**src/rtl/mem_stage_lsu_pkg.sv**
```systemverilog
// Shared types for the MEM-stage load/store unit.
// Package rv32i_types:
//   load_funct3_t  - RV32I load funct3 encodings
//   store_funct3_t - RV32I store funct3 encodings
//   lsu_state_t    - LSU sequencer states (IDLE/BUSY/DONE)
//   acc_size()     - access width decoded from funct3
//   is_misaligned()- natural-alignment check for an access
package rv32i_types;

    typedef enum logic [2:0] {
        LD_LB  = 3'b000,
        LD_LH  = 3'b001,
        LD_LW  = 3'b010,
        LD_LBU = 3'b100,
        LD_LHU = 3'b101
    } load_funct3_t;

    typedef enum logic [2:0] {
        ST_SB = 3'b000,
        ST_SH = 3'b001,
        ST_SW = 3'b010
    } store_funct3_t;

    typedef enum logic [1:0] {
        IDLE = 2'd0,
        BUSY = 2'd1,
        DONE = 2'd2
    } lsu_state_t;

    typedef enum logic [1:0] {
        SZ_BYTE = 2'd0,
        SZ_HALF = 2'd1,
        SZ_WORD = 2'd2
    } acc_size_t;

    // Unknown encodings fall back to a full word access.
    function automatic acc_size_t acc_size(input logic is_load, input logic [2:0] f3);
        acc_size_t sz;
        sz = SZ_WORD;
        if (is_load) begin
            case (f3)
                LD_LB, LD_LBU: sz = SZ_BYTE;
                LD_LH, LD_LHU: sz = SZ_HALF;
                default:       sz = SZ_WORD;
            endcase
        end else begin
            case (f3)
                ST_SB:   sz = SZ_BYTE;
                ST_SH:   sz = SZ_HALF;
                default: sz = SZ_WORD;
            endcase
        end
        return sz;
    endfunction

    function automatic logic is_misaligned(input logic is_load, input logic [2:0] f3,
                                           input logic [1:0] off);
        acc_size_t sz;
        sz = acc_size(is_load, f3);
        return ((sz == SZ_HALF) && off[0]) || ((sz == SZ_WORD) && (off != 2'b00));
    endfunction

endpackage

```
**src/rtl/mem_stage_lsu_if.sv**
```systemverilog
// Pipeline-side and data-memory-side signals of the MEM-stage LSU.
// modport slave  : the LSU (consumes EX/MEM fields and dmem response,
//                  drives dmem request, load_data, stall, misaligned)
// modport master : the environment (pipeline + data memory)
interface mem_stage_lsu_if;
    logic        valid;
    logic        is_load;
    logic        is_store;
    logic [2:0]  funct3;
    logic [31:0] addr;
    logic [31:0] store_data;
    logic        advance;
    logic        flush;
    logic        dmem_read;
    logic        dmem_write;
    logic [31:0] dmem_addr;
    logic [31:0] dmem_wdata;
    logic [3:0]  dmem_wmask;
    logic        dmem_resp;
    logic [31:0] dmem_rdata;
    logic [31:0] load_data;
    logic        stall;
    logic        misaligned;

    modport slave (
        input  valid, is_load, is_store, funct3, addr, store_data, advance, flush,
        input  dmem_resp, dmem_rdata,
        output dmem_read, dmem_write, dmem_addr, dmem_wdata, dmem_wmask,
        output load_data, stall, misaligned
    );

    modport master (
        output valid, is_load, is_store, funct3, addr, store_data, advance, flush,
        output dmem_resp, dmem_rdata,
        input  dmem_read, dmem_write, dmem_addr, dmem_wdata, dmem_wmask,
        input  load_data, stall, misaligned
    );
endinterface

```
**src/rtl/mem_stage_lsu_align.sv**
```systemverilog
// lsu_align: combinational byte-lane steering for the LSU.
// Ports:
//   rdata      in  32  raw memory word
//   offset     in  2   byte offset within the word
//   funct3     in  3   access size/sign
//   store_data in  32  unshifted store operand
//   load_data  out 32  extended load result
//   wmask      out 4   store byte enables
//   wdata      out 32  store data replicated across lanes
// Halfwords are selected by offset[1] only; offset[0] is ignored for them.
module lsu_align
    import rv32i_types::*;
(
    input  logic [31:0] rdata,
    input  logic [1:0]  offset,
    input  logic [2:0]  funct3,
    input  logic [31:0] store_data,
    output logic [31:0] load_data,
    output logic [3:0]  wmask,
    output logic [31:0] wdata
);

    logic [7:0]  byte_sel;
    logic [15:0] half_sel;

    always_comb begin
        byte_sel = rdata[{offset, 3'b000} +: 8];
        half_sel = offset[1] ? rdata[31:16] : rdata[15:0];
        load_data = rdata;
        case (funct3)
            LD_LB:   load_data = {{24{byte_sel[7]}}, byte_sel};
            LD_LH:   load_data = {{16{half_sel[15]}}, half_sel};
            LD_LBU:  load_data = {24'h0, byte_sel};
            LD_LHU:  load_data = {16'h0, half_sel};
            default: load_data = rdata;
        endcase
    end

    always_comb begin
        wmask = 4'b1111;
        wdata = store_data;
        case (acc_size(1'b0, funct3))
            SZ_BYTE: begin
                wmask = 4'b0001 << offset;
                wdata = {4{store_data[7:0]}};
            end
            SZ_HALF: begin
                wmask = offset[1] ? 4'b1100 : 4'b0011;
                wdata = {2{store_data[15:0]}};
            end
            default: begin
                wmask = 4'b1111;
                wdata = store_data;
            end
        endcase
    end

endmodule

```
**src/rtl/mem_stage_lsu.sv**
```systemverilog
// mem_stage_lsu: MEM-stage load/store sequencer for the RV32I pipeline.
// Ports:
//   clk  in  clock, rising edge
//   rst  in  asynchronous active-low reset
//   lsu  mem_stage_lsu_if.slave: EX/MEM fields, advance/flush, dmem
//        request/response, load_data, stall, misaligned
// Build option: LSU_MISALIGN_TRAP_EN - misaligned half/word accesses are
// not issued; the unit goes straight to DONE with misaligned=1, load_data=0.
//
// state | meaning
// IDLE  | no access pending; accepts a new load/store
// BUSY  | request held on dmem until dmem_resp
// DONE  | result ready, waits for advance (or flush)
module mem_stage_lsu
    import rv32i_types::*;
(
    input  logic           clk,
    input  logic           rst,
    mem_stage_lsu_if.slave lsu
);

    lsu_state_t  state_q, state_d;
    logic [29:0] word_q;
    logic [1:0]  off_q;
    logic [2:0]  f3_q;
    logic        load_q;
    logic [31:0] sdata_q;
    logic        flushed_q;
    logic [31:0] load_data_q;
    logic        start;
    logic        trap;
    logic        req;
    logic [31:0] fmt_data;
    logic [31:0] al_wdata;
    logic [3:0]  al_wmask;

    lsu_align u_align (
        .rdata      (lsu.dmem_rdata),
        .offset     (off_q),
        .funct3     (f3_q),
        .store_data (sdata_q),
        .load_data  (fmt_data),
        .wmask      (al_wmask),
        .wdata      (al_wdata)
    );

`ifdef LSU_MISALIGN_TRAP_EN
    logic mis_q;
    assign trap = is_misaligned(lsu.is_load, lsu.funct3, lsu.addr[1:0]);
    assign lsu.misaligned = (state_q == DONE) && mis_q;

    always_ff @(posedge clk or negedge rst) begin
        if (!rst) begin
            mis_q <= 1'b0;
        end else if (start) begin
            mis_q <= trap;
        end
    end
`else
    assign trap = 1'b0;
    assign lsu.misaligned = 1'b0;
`endif

    always_comb begin
        state_d = state_q;
        start   = 1'b0;
        case (state_q)
            IDLE: begin
                if (lsu.valid && (lsu.is_load || lsu.is_store) && !lsu.flush) begin
                    start   = 1'b1;
                    state_d = trap ? DONE : BUSY;
                end
            end
            BUSY: begin
                // A flushed access still has to drain; its data is dropped.
                if (lsu.dmem_resp) begin
                    state_d = (flushed_q || lsu.flush) ? IDLE : DONE;
                end
            end
            DONE: begin
                if (lsu.advance || lsu.flush) begin
                    state_d = IDLE;
                end
            end
            default: state_d = IDLE;
        endcase
    end

    assign req            = (state_q == BUSY);
    assign lsu.dmem_read  = req && load_q;
    assign lsu.dmem_write = req && !load_q;
    assign lsu.dmem_addr  = {word_q, 2'b00};
    assign lsu.dmem_wmask = lsu.dmem_write ? al_wmask : 4'b0000;
    assign lsu.dmem_wdata = lsu.dmem_write ? al_wdata : 32'h0;
    assign lsu.load_data  = load_data_q;
    // start depends on live inputs, so gate with reset to keep stall low in reset.
    assign lsu.stall      = rst && (start || req);

    always_ff @(posedge clk or negedge rst) begin
        if (!rst) begin
            state_q     <= IDLE;
            word_q      <= '0;
            off_q       <= '0;
            f3_q        <= '0;
            load_q      <= 1'b0;
            sdata_q     <= '0;
            flushed_q   <= 1'b0;
            load_data_q <= '0;
        end else begin
            state_q <= state_d;
            if (start) begin
                word_q    <= lsu.addr[31:2];
                off_q     <= lsu.addr[1:0];
                f3_q      <= lsu.funct3;
                load_q    <= lsu.is_load;
                sdata_q   <= lsu.store_data;
                flushed_q <= 1'b0;
                if (trap) begin
                    load_data_q <= '0;
                end
            end
            if (req && lsu.flush) begin
                flushed_q <= 1'b1;
            end
            if (req && lsu.dmem_resp && load_q && !flushed_q && !lsu.flush) begin
                load_data_q <= fmt_data;
            end
        end
    end

endmodule

```
**src/flat_wrapper.sv**
```systemverilog
// flat-port wrapper written by rule: the top's interface ports become plain ports
module mem_stage_lsu_flat import rv32i_types::*;
  (clk, rst, lsu_valid, lsu_is_load, lsu_is_store, lsu_funct3, lsu_addr, lsu_store_data, lsu_advance, lsu_flush, lsu_dmem_resp, lsu_dmem_rdata, lsu_dmem_read, lsu_dmem_write, lsu_dmem_addr, lsu_dmem_wdata, lsu_dmem_wmask, lsu_load_data, lsu_stall, lsu_misaligned);
  mem_stage_lsu_if lsu_i ();
  input  logic clk;
  input  logic rst;
  input wire logic [$bits(lsu_i.valid)-1:0] lsu_valid;
  input wire logic [$bits(lsu_i.is_load)-1:0] lsu_is_load;
  input wire logic [$bits(lsu_i.is_store)-1:0] lsu_is_store;
  input wire logic [$bits(lsu_i.funct3)-1:0] lsu_funct3;
  input wire logic [$bits(lsu_i.addr)-1:0] lsu_addr;
  input wire logic [$bits(lsu_i.store_data)-1:0] lsu_store_data;
  input wire logic [$bits(lsu_i.advance)-1:0] lsu_advance;
  input wire logic [$bits(lsu_i.flush)-1:0] lsu_flush;
  input wire logic [$bits(lsu_i.dmem_resp)-1:0] lsu_dmem_resp;
  input wire logic [$bits(lsu_i.dmem_rdata)-1:0] lsu_dmem_rdata;
  output wire logic [$bits(lsu_i.dmem_read)-1:0] lsu_dmem_read;
  output wire logic [$bits(lsu_i.dmem_write)-1:0] lsu_dmem_write;
  output wire logic [$bits(lsu_i.dmem_addr)-1:0] lsu_dmem_addr;
  output wire logic [$bits(lsu_i.dmem_wdata)-1:0] lsu_dmem_wdata;
  output wire logic [$bits(lsu_i.dmem_wmask)-1:0] lsu_dmem_wmask;
  output wire logic [$bits(lsu_i.load_data)-1:0] lsu_load_data;
  output wire logic [$bits(lsu_i.stall)-1:0] lsu_stall;
  output wire logic [$bits(lsu_i.misaligned)-1:0] lsu_misaligned;
  assign lsu_i.valid = lsu_valid;
  assign lsu_i.is_load = lsu_is_load;
  assign lsu_i.is_store = lsu_is_store;
  assign lsu_i.funct3 = lsu_funct3;
  assign lsu_i.addr = lsu_addr;
  assign lsu_i.store_data = lsu_store_data;
  assign lsu_i.advance = lsu_advance;
  assign lsu_i.flush = lsu_flush;
  assign lsu_i.dmem_resp = lsu_dmem_resp;
  assign lsu_i.dmem_rdata = lsu_dmem_rdata;
  assign lsu_dmem_read = lsu_i.dmem_read;
  assign lsu_dmem_write = lsu_i.dmem_write;
  assign lsu_dmem_addr = lsu_i.dmem_addr;
  assign lsu_dmem_wdata = lsu_i.dmem_wdata;
  assign lsu_dmem_wmask = lsu_i.dmem_wmask;
  assign lsu_load_data = lsu_i.load_data;
  assign lsu_stall = lsu_i.stall;
  assign lsu_misaligned = lsu_i.misaligned;
  mem_stage_lsu u_core (.clk(clk), .rst(rst), .lsu(lsu_i));
endmodule
```
**config.mk**
```make
export PLATFORM = ihp-sg13g2
export DESIGN_NAME = mem_stage_lsu_flat
export DESIGN_NICKNAME = d
export VERILOG_FILES = /design/src/rtl/mem_stage_lsu_pkg.sv /design/src/rtl/mem_stage_lsu_if.sv /design/src/rtl/mem_stage_lsu_align.sv /design/src/rtl/mem_stage_lsu.sv /design/src/flat_wrapper.sv
export SDC_FILE = /design/constraint.sdc
export NUM_CORES = 1
export LEC_CHECK = 0
export BUFFER_PORTS_ARGS = -buffer_cell sg13g2_buf_4
export CORE_MARGIN = 20
export CORE_UTILIZATION = 40
export DETAILED_ROUTE_END_ITERATION = 8
export PLACE_DENSITY = 0.67
export SYNTH_ARGS = -nofsm -noshare
export SYNTH_HDL_FRONTEND = slang
export SYNTH_HIERARCHICAL = 1
export SYNTH_SLANG_ARGS = --single-unit
```
**constraint.sdc**
```tcl
create_clock -name clk -period 1.9 [get_ports clk]
set_clock_uncertainty 0.05 [all_clocks]
set_input_delay 0 -clock clk [delete_from_list [all_inputs] [get_ports clk]]
set_output_delay 0 -clock clk [all_outputs]
set_load 0.02 [all_outputs]
```
# After elaboration in Yosys (flattened, before gate mapping)
# Cells that the tools add are included.
# op_classes
reduce_logical,22
n_eq_ne,9
shift,2
mux,18
# ops
operator,n
one-hot mux 32 bit (4 select lines),1
two-way mux 32 bit,2
one-hot mux 32 bit (2 select lines),1
variable part select 32 x 6 -> 8 bit,1
two-way mux 16 bit,1
logical AND 1 bit,10
two-way mux 2 bit,4
two-way mux 4 bit,2
one-hot mux 4 bit (2 select lines),1
== test 3 bit (second input constant),2
one-hot mux 2 bit (3 select lines),1
== test 2 x 1 -> 1 bit (second input constant),2
zero test 2 bit,2
logical OR 1 bit,4
two-way mux 1 bit,4
inequality test 2 x 1 -> 1 bit (second input constant),2
one-hot mux 2 bit (2 select lines),1
left shift 1 x 2 -> 4 bit (first input constant),1
== test 3 x 1 -> 1 bit (second input constant),1
zero test 1 bit,3
zero test 3 bit,1
AND reduction 3 bit,1
== test 2 bit (second input constant),1
inequality test 2 bit (second input constant),1
nonzero test 2 bit,1
# word_totals
output_inout_bits,104
reg_bits,103
elab_cells,59

# Depth between registers and ports, before layout
# Gate-level depths: netlist (run 1).
# logic_depth
depth_word,7
depth_mapped,8
depth_no_buf,5

# Hierarchy
# Netlist (run 1), hierarchy kept.
# by_module_without_submodules
module,area_each_um2,cells_each,n_inst
mem_stage_lsu,7557.0,277,1
lsu_align,1859.2,195,1

# Worst setup path before layout (run 1)
# OpenSTA, ideal clock, no wires.
# synth_timing
path_kind,register to register
startpoint,register u_core.f3_q[1]
endpoint,register u_core.load_data_q[21] (netlist: u_core/lsu.load_data[21])
slack_ns,0.723
path_stages_with_launch,9
synth_period_minus_slack_ns,1.177
arrival_time_ns,1.008
setup_ns,0.118
path_cell_list,dfrbpq_1 > buf_8 > nor3_2 > nand2_2 > and2_1 > buf_4 > buf_8 > o21ai_1 > mux2_1
# synth_between
elab_chain_cells,3
elab_cells_between_ends,6
classes_between,3 x eq/ne; 2 x mux; 1 x reduce/logical
# synth_lines
item,line,text
"start, declared",mem_stage_lsu.sv:25,logic [2:0] f3_q;
"start signal, assigned",mem_stage_lsu.sv:114,f3_q <= lsu.funct3;
== test 3 bit (tied with other cells),mem_stage_lsu_align.sv:30,case (funct3)
one-hot mux 32 bit (4 select lines) *,mem_stage_lsu_align.sv:30,
via u_core.fmt_data[21],mem_stage_lsu.sv:33,logic [31:0] fmt_data;
two-way mux 32 bit *,mem_stage_lsu.sv:125,if (req && lsu.dmem_resp && load_q && !flushed_q && !lsu.flush) begin
"end signal, assigned",mem_stage_lsu.sv:126,load_data_q <= fmt_data;
"end, declared",mem_stage_lsu.sv:29,logic [31:0] load_data_q;
# Mark *: on every way through the listed nets, which the timed path passes. The rest lies on a longest branch. The select of a mux whose other input is x is not followed.
# A chain may end at the register's enable or synchronous reset.

# Worst setup path in the final report (run 1)
# layout_timing
startpoint,register u_core.off_q[0]
endpoint,register u_core.load_data_q[5] (netlist: u_core/lsu.load_data[5])
# layout_between
elab_chain_cells,3
# layout_lines
item,line,text
"start, declared",mem_stage_lsu.sv:24,logic [1:0] off_q;
"start signal, assigned",mem_stage_lsu.sv:113,off_q <= lsu.addr[1:0];
variable part select 32 x 6 -> 8 bit,mem_stage_lsu_align.sv:27,"byte_sel = rdata[{offset, 3'b000} +: 8];"
one-hot mux 32 bit (4 select lines),mem_stage_lsu_align.sv:30,
via u_core.fmt_data[5],mem_stage_lsu.sv:33,
two-way mux 32 bit,mem_stage_lsu.sv:125,
# The timed path passes the listed nets, and every way through them passes these cells. The select of a mux whose other input is x is not followed.

==> results of run 1 <==
power breakdown:
| part | switching [mW] | internal, mW |
|---|---|---|
| registers | 0.293 | 3.77 |
| logic | 1.06 | 1.33 |
| clock network | 0.659 | 1.27 |
registers in the layout (all words and copies together) (netlist names):
signal and cells:
u_core/f3_q 3, u_core/flushed_q 1, u_core/word_q 30, u_core/state_q 2
u_core/lsu.load_data 32, u_core/load_q 1, u_core/off_q 2, u_core/sdata_q 32
cells in the final DEF (no fill, tap or decap), types with 2 or more instances in the layout:
| master | count |
|---|---|
| buf_4 | 207 |
| mux2_1 | 116 |
| o21ai_1 | 45 |
| nand2_1 | 10 |
| tielo | 3 |
| a22oi_1 | 16 |
| buf_1 | 61 |
| dlygate4sd3_1 | 106 |
| a21oi_1 | 27 |
| buf_2 | 3 |
| mux2_2 | 2 |
| inv_1 | 38 |
| nor2b_1 | 9 |
| nand2b_1 | 2 |
| nand3_1 | 2 |
| nor3_1 | 2 |
| dfrbpq_1 | 103 |
| nor2_1 | 17 |
| buf_16 | 16 |
| and2_1 | 37 |
through the flow:
stage / cells / hold slack, ns
after floorplan: 474 / 0.00272
after global placement: 701 / 0.0950
after detailed placement: 701 / 0.106
after CTS: 833 / 0.00164
after global routing: 833 / 0.0446
final: 833 / 0.0260
cell families (layout without fill, tap and decap cells):
| group | count (synthesis) | count (layout) | share of synthesized area |
|---|---|---|---|
| multiplexers | 119 | 119 | 0.232 |
| flip-flops | 103 | 103 | 0.536 |
| AO/OA/AOI/OAI | 89 | 89 | 0.0892 |
| AND/OR/NAND/NOR | 87 | 87 | 0.0823 |
| buffers and inverters | 73 | 432 | 0.0601 |
| other | 1 | 3 | 0.000771 |
cell type report:
class	instances	area share
Clock buffer	17	0.0499
Multi-Input combinational cell	295	0.253
Inverter	29	0.0105
Timing Repair Buffer	377	0.346
Sequential cell	103	0.336
Clock inverter	9	0.00326
Tie cell	3	0.00145
routing by layer:
metal / vias up / track usage / wire length, um
Metal5: - / 0 / 0
Metal2: 2164 / 0.235 / 14000
Metal3: 61 / 0.141 / 11200
Metal1: 2412 / - / -
Metal4: 0 / 0 / 295
how the worst max path moves through the flow:
stage / from / end / slack, ns
after global routing: u_core/off_q[0] / u_core/lsu.load_data[5] / 0.17
after CTS: u_core/off_q[0] / u_core/lsu.load_data[6] / 0.31
after floorplan: u_core/f3_q[1] / u_core/lsu.load_data[21] / 0.72
final: u_core/off_q[0] / u_core/lsu.load_data[5] / 0.27
after global placement: u_core/state_q[1] / u_core/lsu.load_data[18] / 0.50
after detailed placement: u_core/state_q[1] / u_core/lsu.load_data[18] / 0.48
critical path, cell delays in order (launching register included):
cell,delay (ns)
dfrbpq_1,0.27
nor2b_1,0.27
nor2_1,0.22
o21ai_1,0.14
o21ai_1,0.06
dlygate4sd3_1,0.39
mux2_1,0.11
==> impl_metrics.tcl, run 1 <==
set metrics [dict create \
    status "complete, but fails checks" \
    violations "fanout limit" \
    dp_slack_ns 0.478 \
    final_util 0.666 \
    setup_viol 0 \
    start_kind "flip-flop" \
    ys_ff_latch 103 \
    ant_nets 0 \
    r2r-end "u_core/lsu.load_data[5]" \
    ys_top_cells_by_count "mux2_1, dfrbpq_1, o21ai_1" \
    drv_fanout 1 \
    hp-start "lsu_dmem_rdata[9]" \
    hold_end "u_core/lsu.load_data[9]" \
    synth_most_common_cell "mux2_1" \
    portBuffers 207 \
    ctsHoldBuffers 106 \
    drc_errors 0 \
    cts.sinks 103 \
    cp.required_ns 2.03 \
    hpwl_mm 19.6 \
    p_leak_nw 636 \
    yosysWarningCount 5 \
    yosys.area.top_type "dfrbpq_1" \
    multi_input_area_um2 3800 \
    insertion_delay_ns 0.29 \
    ys_types 28 \
    reg2reg_depth 6 \
    synth_top_cell_area_share 0.536 \
    fin_nets 933 \
    hp-class "in2reg" \
    placedInstanceArea_um2 12500 \
    totalPowerFinal_mw 8.38 \
    numCtsBuffers 17 \
    area_growth_pct 59.6 \
    relSlewSlack 0.828 \
    worstPathArrival_ns 1.76 \
    die_height_um 193 \
    cts_tree "built" \
    fin_crit_ns 1.63 \
    drtIter0Drc 212 \
    layout_setup_ws_ns 0.272 \
    dieArea_um2 37400 \
    grt_max_degree 17 \
    pin_count 211 \
    overflow 0 \
    h-tree-depth 4 \
    report.final.slew_viol_count 0 \
    avgSynthCellArea_um2 20.0 \
    first_pass_iters 4 \
    cp_max_fo 7 \
    rrSetupSlack_ns 0.27 \
    regArea_um2 5050 \
    start_util 0.417 \
    rsz0062_at_grt "false" \
    whs_path_depth 4 \
    dieWidth_um 193 \
    cap_violations 0 \
    ir_drop_v 0.00967 \
    drive_above_1_share 0.281 \
    cts_root_buf "buf_8" \
    drt-vias-per-instance 5.57 \
    seq_area_frac_synth 0.536 \
    grt_pass1_wl_mm 38.0 \
    gp_congestion 0.582 \
    insertedDiodeCount 0 \
    crit_type "reg2reg" \
    syn-instance-count 472 \
    worst_pin_slew_ns 0.430 \
    synth_top_flop_cell "dfrbpq_1" \
    hold_viol_final 0 \
    reg2reg_from "u_core/off_q[0]" \
    tap_cells 0 \
    clk_pin_slew_ns 0.03 \
    power_density_nw_per_um2 558 \
    core_area_um2 22600 \
    synth.cell_area_um2 9420 \
    grt_use_total 0.0914 \
    first_global_vias 5031 \
    cts_resized 0 \
    n_fill_cell 1010 \
    vias 4637 \
    period_share 0.857 \
    fmax_mhz 614 \
    tns_ns 0 \
    wl_per_cell_um 30.6 \
    grt_antenna_before_repair 0 \
    wl_mm 25.5 \
    setup.worst_path.end_class "flip-flop" \
    rows 39 \
    cts.path.max_buffers 2 \
    stdcell_area_um2 15000 \
    synth_area_leaders "dfrbpq_1, mux2_1, o21ai_1" \
    cts_setup_buffers 0 \
]
No activity file was read; power rests on OpenSTA's default activity.
==> run 2, diff against run 1 <==
--- a/config.mk
+++ b/config.mk
@@ -6,10 +6,12 @@
 export NUM_CORES = 1
 export LEC_CHECK = 0
 export BUFFER_PORTS_ARGS = -buffer_cell sg13g2_buf_4
+export CELL_PAD_IN_SITES_DETAIL_PLACEMENT = 0
+export CELL_PAD_IN_SITES_GLOBAL_PLACEMENT = 1
 export CORE_MARGIN = 20
 export CORE_UTILIZATION = 40
 export DETAILED_ROUTE_END_ITERATION = 8
-export PLACE_DENSITY = 0.67
+export PLACE_DENSITY_LB_ADDON = 0.1
 export SYNTH_ARGS = -nofsm -noshare
 export SYNTH_HDL_FRONTEND = slang
 export SYNTH_HIERARCHICAL = 1
==> constraint.sdc (replaced) <==
create_clock -name clk -period 1.52 [get_ports clk]
set_clock_uncertainty 0.05 [all_clocks]
set_input_delay 0 -clock clk [delete_from_list [all_inputs] [get_ports clk]]
set_output_delay 0 -clock clk [all_outputs]
set_load 0.02 [all_outputs]
==> run 2 against run 1 <==
The flow still finishes with violations (fanout limit); sequential share of layout area shrank 0.089 points; clock power grew 24%; global-route usage is 0.18 points lower; largest cell class unchanged; largest power group unchanged; highest routed layer is now Metal5.
==> impl_metrics.tcl, run 2 (synthesis results as in run 1) <==
set metrics [dict create \
    status "complete, but fails checks" \
    violations "fanout limit" \
    rsz0062_at_grt "false" \
    crit_top_cell "buf_1" \
    hp-class "in2reg" \
    hold_viol_final 0 \
    regArea_um2 5050 \
    dp.cells 705 \
    vias 4523 \
    fmax_mhz 714 \
    tap_cells 0 \
    critPathMaxStageDelay_ns 0.22 \
    wl_mm 25.1 \
    worst_pin_slew_ns 0.354 \
    first_global_vias 5002 \
    whs_path_depth 4 \
    cp_num_buf_inv 3 \
    layout_commonest_cell "buf_4" \
    hpwl_mm 19.7 \
    wl_metal2_mm 13.7 \
    grt_max_degree 17 \
    path_cells "nor2_1 > buf_1 > buf_1 > mux2_1 > and2_1 > buf_4" \
    insertedDiodeCount 0 \
    period_share 0.921 \
    core_area_um2 22600 \
    multi_input_area_um2 3800 \
    drc_errors 0 \
    cts_root_buf "buf_8" \
    h-tree-depth 4 \
    power_density_nw_per_um2 691 \
    cts_setup_buffers 0 \
    hp-start "lsu_valid" \
    layout_common_cells "buf_4, mux2_1, dlygate4sd3_1, dfrbpq_1, buf_1" \
    rrSetupSlack_ns 0.20 \
    cts.sinks 103 \
    pin_count 211 \
    report.final.slew_viol_count 0 \
    r2r-end "u_core/lsu.load_data[5]" \
    setup.worst_path.end_class "output port" \
    start_util 0.417 \
    stdcell_area_um2 15100 \
    fin_nets 935 \
    crit_type "reg2out" \
    dieWidth_um 193 \
    die_height_um 193 \
    ant_nets 0 \
    instances_no_fill 835 \
    p_leak_nw 637 \
    path_delay_family "buffers and inverters" \
    cp_max_fo 8 \
    grt_pass1_wl_mm 37.2 \
    portBuffers 207 \
    relSlewSlack 0.859 \
    wl_metal4_um 237 \
    wl_metal3_mm 11.2 \
    cap_violations 0 \
    cts.path.max_buffers 2 \
    overflow 0 \
    rows 39 \
    reg2reg_from "u_core/off_q[1]" \
    drtIter0Drc 174 \
    cp.required_ns 1.47 \
    worstPathArrival_ns 1.35 \
    crit_slowest_cell "dfrbpq_1" \
    reg2reg_depth 7 \
    n_fill_cell 1001 \
    placedInstanceArea_um2 12600 \
    drt-vias-per-instance 5.42 \
    hold_end "u_core/sdata_q[9]" \
    clk_pin_slew_ns 0.03 \
    setup_viol 0 \
    tns_ns 0 \
    first_pass_iters 4 \
    numCtsBuffers 17 \
    area_growth_pct 60.0 \
    drv_fanout 1 \
    cts_tree "built" \
    drive_above_1_share 0.291 \
    grt_antenna_before_repair 0 \
    grt_use_total 0.0896 \
    ir_drop_v 0.0124 \
    fin_crit_ns 1.40 \
    gp_congestion 0.601 \
    insertion_delay_ns 0.29 \
    dieArea_um2 37400 \
    wl_per_cell_um 30.1 \
    start_kind "flip-flop" \
]
-- run 2: changes by cell type in the layout (fill, tap and decap cells not counted), sizes merged --
| cell | delta |
|---|---|
| buf | +4 |
| dlygate4sd3 | -2 |
-- run 2: final cells by class --
type	instances	area share
tie	3	0.00145
multi-input combinational	295	0.252
sequential	103	0.335
timing repair buffer	379	0.348
clock inverter	9	0.00325
inverter	29	0.0105
clock buffer	17	0.0497
-- run 2: worst max path at each step --
stage / startpoint / endpoint / slack, ns / depth (start not counted)
after floorplan: u_core/f3_q[1] / u_core/lsu.load_data[21] / 0.34 / 8
after global placement: u_core/state_q[0] / u_core/off_q[0] / 0.25 / 5
after detailed placement: u_core/off_q[0] / u_core/lsu.load_data[26] / 0.21 / 6
after CTS: u_core/f3_q[2] / lsu_dmem_wdata[20] / 0.04 / 6
after global routing: u_core/f3_q[2] / lsu_dmem_wdata[17] / 0.01 / 6
final: u_core/f3_q[2] / lsu_dmem_wdata[17] / 0.12 / 6
-- run 2: metal layers --
layer	up-vias	global-route usage	part of all wire
Metal1	2412	-	-
Metal2	2068	0.228	0.54
Metal3	41	0.140	0.45
Metal4	2	0.000481	0.0094
Metal5	-	0	0.00068
-- run 2: metrics by stage --
| stage | total power, mW | hold WS (ns) | setup WS, ns | util |
|---|---|---|---|---|
| final | 10.4 | 0.154 | 0.120 | 0.667 |
| after global routing | 10.9 | 0.174 | 0.0118 | 0.667 |
| after CTS | 10.5 | 0.141 | 0.0398 | 0.667 |
| after detailed placement | 7.90 | 0.0935 | 0.211 | 0.557 |
| after global placement | 7.85 | 0.0904 | 0.255 | 0.557 |
| after floorplan | 6.57 | 0.00272 | 0.343 | - |
-- run 2: worst reg2reg max path, stage by stage (launching register included) --
cell and delay, ns:
dfrbpq_1 0.26, buf_1 0.19, buf_1 0.19, nand2_1 0.08, o21ai_1 0.07, a22oi_1 0.11, o21ai_1 0.14, mux2_1 0.12
-- run 2: timing repair --
item / CTS / global route
resized for setup: 1 / 2
setup endpoints to repair: 1 / 7
hold buffers: 104 / 0
hold endpoints to repair: 112 / 0
-- run 2: report_power, final --
| group | switching [mW] | total (mW) | internal, mW |
|---|---|---|---|
| Combinational | 1.31 | 2.96 | 1.65 |
| Clock | 0.797 | 2.39 | 1.59 |
| Sequential | 0.357 | 5.07 | 4.71 |
| Total | 2.47 | 10.4 | 7.95 |
==> run 3, diff against run 2 <==
--- a/config.mk
+++ b/config.mk
@@ -5,11 +5,13 @@
 export SDC_FILE = /design/constraint.sdc
 export NUM_CORES = 1
 export LEC_CHECK = 0
+export ABC_AREA = 1
 export BUFFER_PORTS_ARGS = -buffer_cell sg13g2_buf_4
 export CELL_PAD_IN_SITES_DETAIL_PLACEMENT = 0
 export CELL_PAD_IN_SITES_GLOBAL_PLACEMENT = 1
 export CORE_MARGIN = 20
-export CORE_UTILIZATION = 40
+export CORE_UTILIZATION = 39
+export CTS_CLUSTER_SIZE = 4
 export DETAILED_ROUTE_END_ITERATION = 8
 export PLACE_DENSITY_LB_ADDON = 0.1
 export SYNTH_ARGS = -nofsm -noshare
==> run 3 against run 2 <==
The flow still finishes with violations (fanout limit); flip-flop and latch count did not move; synthesized cell count grew 50%; die area grew 7.2%; worst setup slack worse by 0.0036 ns; critical path depth up 2; area after synthesis rose by 6.4%; critical endpoint is now lsu_dmem_wdata[31]; largest power group unchanged.
==> impl_metrics.tcl, run 3 <==
set metrics [dict create \
    status "complete, but fails checks" \
    violations "fanout limit" \
    grt_use_total 0.0953 \
    drv_fanout 1 \
    worstPathArrival_ns 1.35 \
    synthMuxAreaShare 0.0272 \
    p_sw_mw 2.67 \
    gp_congestion 0.592 \
    vias 5931 \
    fin_nets 1187 \
    yosys.area.top_type "dfrbpq_1" \
    portBuffers 207 \
    dieWidth_um 200 \
    numCtsBuffers 17 \
    grt_use_metal2 0.236 \
    power_density_nw_per_um2 665 \
    ys_types 21 \
    dp_slack_ns 0.246 \
    dieArea_um2 40100 \
    crit_slowest_cell "dfrbpq_1" \
    drtIter0Drc 315 \
    overflow 0 \
    synth_area_leaders "dfrbpq_1, nand2_1, nand3_1" \
    crit_top_cell "nor2_2" \
    ant_nets 0 \
    hp-class "in2reg" \
    h-tree-depth 4 \
    first_pass_iters 5 \
    cp_max_fo 7 \
    syn-instance-count 708 \
    switching_share 0.253 \
    p_comb_frac 0.290 \
    rows 41 \
    synth_simple_gate_area_frac 0.398 \
    synth_top_flop_cell "dfrbpq_1" \
    yosys.area_share.xor_xnor 0 \
    layout_commonest_cell "nand2_1" \
    synth_compound_area_frac 0.0138 \
    synth.cell_area_um2 10000 \
    insertion_delay_ns 0.30 \
    grt_max_degree 17 \
    cts.sinks 103 \
    p_leak_nw 704 \
    synth_most_common_cell "nand2_1" \
    grt_use_metal4 0.00267 \
    synth_comb_area_leader "simple AND/OR/NAND/NOR gates" \
    grt_antenna_before_repair 0 \
    hold_viol_final 0 \
    setup_viol 0 \
    die_height_um 200 \
    critPathMaxStageDelay_ns 0.22 \
    clk_pin_slew_ns 0.03 \
    use_metal3 0.152 \
    area_growth_pct 58.3 \
    cts_root_buf "buf_8" \
    start_kind "flip-flop" \
    busiest_layer "Metal2" \
    seq_area_frac_synth 0.504 \
    yosysWarningCount 5 \
    crit_type "reg2out" \
    pin_count 211 \
    core_area_um2 24800 \
    fmax_mhz 712 \
    worst_pin_slew_ns 0.319 \
    fin_crit_ns 1.40 \
    cap_violations 0 \
    p_seq_frac 0.482 \
    start_util 0.404 \
    grt_pass1_wl_mm 43.0 \
    internal_power_mw 7.88 \
    ir_drop_v 0.0412 \
    layout_common_cells "nand2_1, buf_4, nand3_1, dlygate4sd3_1, dfrbpq_1" \
    cts_tree "built" \
    cts.path.max_buffers 2 \
    drt-vias-per-instance 5.46 \
    wl_mm 28.8 \
    final_util 0.640 \
    synth_top_cell_area_share 0.504 \
    hpwl_mm 22.6 \
    drive_above_1_share 0.233 \
    drc_errors 0 \
    report.final.slew_viol_count 0 \
    period_share 0.924 \
    relSlewSlack 0.873 \
    tap_cells 0 \
    p_clk_frac 0.228 \
    insertedDiodeCount 0 \
    setup.worst_path.end_class "output port" \
    layout_setup_ws_ns 0.116 \
    avgSynthCellArea_um2 14.2 \
    wl_per_cell_um 26.5 \
    path_cells "nor2_2 > inv_2 > nor2_2 > buf_1 > nand2_1 > nand3_1 > nor2b_2 > buf_4" \
    ys_ff_latch 103 \
    first_global_vias 6237 \
    cp.required_ns 1.47 \
    ys_top_cells_by_count "nand2_1, nand3_1, dfrbpq_1" \
]
run 3: changes by cell type in the layout (fill, tap and decap cells not counted), sizes merged, moves of 7 or more:
cell | previous run | this run
nand3 | 2 | 134
a22oi | 16 | 1
buf | 292 | 319
nor3 | 3 | 16
inv | 38 | 31
nor2b | 9 | 37
nand2 | 11 | 279
o21ai | 45 | 11
nor2 | 17 | 28
mux2 | 118 | 15
a21oi | 27 | 3
and2 | 37 | 0
run 3: power by group through the flow:
stage,Combinational (mW),Sequential [mW],Clock [mW]
2_1_floorplan,1.24,5.29,0
3_3_place_gp,2.84,5.10,0
3_5_place_dp,2.86,5.12,0
4_1_cts,3.04,5.10,2.45
5_1_grt,3.33,5.16,2.55
6_report,3.06,5.09,2.40
run 3: worst paths after layout:
path	from	endpoint	slack [ns]	cells after the start
max in group asynchronous	rst	u_core/sdata_q[29]	0.62	4
min reg2reg	u_core/word_q[3]	u_core/word_q[3]	0.24	2
min	lsu_dmem_rdata[8]	u_core/lsu.load_data[8]	0.02	5
max reg2reg	u_core/state_q[0]	u_core/word_q[29]	0.16	6
max	u_core/f3_q[1]	lsu_dmem_wdata[31]	0.12	8
min in group asynchronous	rst	u_core/lsu.load_data[31]	0.25	2
run 3: critical path: cells and delay by family (launching register included):
| kind | cells | cell delay (ns) |
|---|---|---|
| AND/OR/NAND/NOR | 5 | 0.52 |
| buffers and inverters | 3 | 0.31 |
| flip-flops | 1 | 0.22 |
run 3: cell families after synthesis:
logic type / Yosys count
AO/OA/AOI/OAI: 15
buffers and inverters: 78
flip-flops: 103
multiplexers: 15
other: 1
AND/OR/NAND/NOR: 496
run 3: final cells by class:
| type | count | area (um^2) |
|---|---|---|
| clock buffers | 17 | 749 |
| repair buffers | 407 | 5460 |
| fillers | 1258 | 8910 |
| clock inverters | 9 | 49.0 |
| multi-input cells | 526 | 4410 |
| inverters | 22 | 123 |
| flip-flops and latches | 103 | 5050 |
| tie cells | 3 | 21.8 |
run 3: per-stage QoR:
stage / instances / TNS (ns) / hold slack (ns) / total power, mW / cell area [um^2]
2_1_floorplan: 710 / 0 / 0.0315 / 6.54 / 10000
3_3_place_gp: 951 / 0 / 0.112 / 7.94 / 13300
3_5_place_dp: 951 / 0 / 0.117 / 7.98 / 13300
4_1_cts: 1082 / 0 / 0.00192 / 10.6 / 15800
5_1_grt: 1087 / -0.0133 / 0.0300 / 11.0 / 15900
6_report: 1087 / 0 / 0.0176 / 10.6 / 15900
run 3: metal layers:
layer,wire length (um),part of all wire
Metal2,15100,0.53
Metal5,22,0.00077
Metal4,736,0.026
Metal3,12900,0.45
run 3: what timing repair did:
item	4_1_cts	5_1_grt
setup endpoints to repair	11	19
pin swaps	0	2
gates resized for setup	1	9
endpoints found under the hold margin	105	0
hold buffers	105	0
setup buffers	0	5
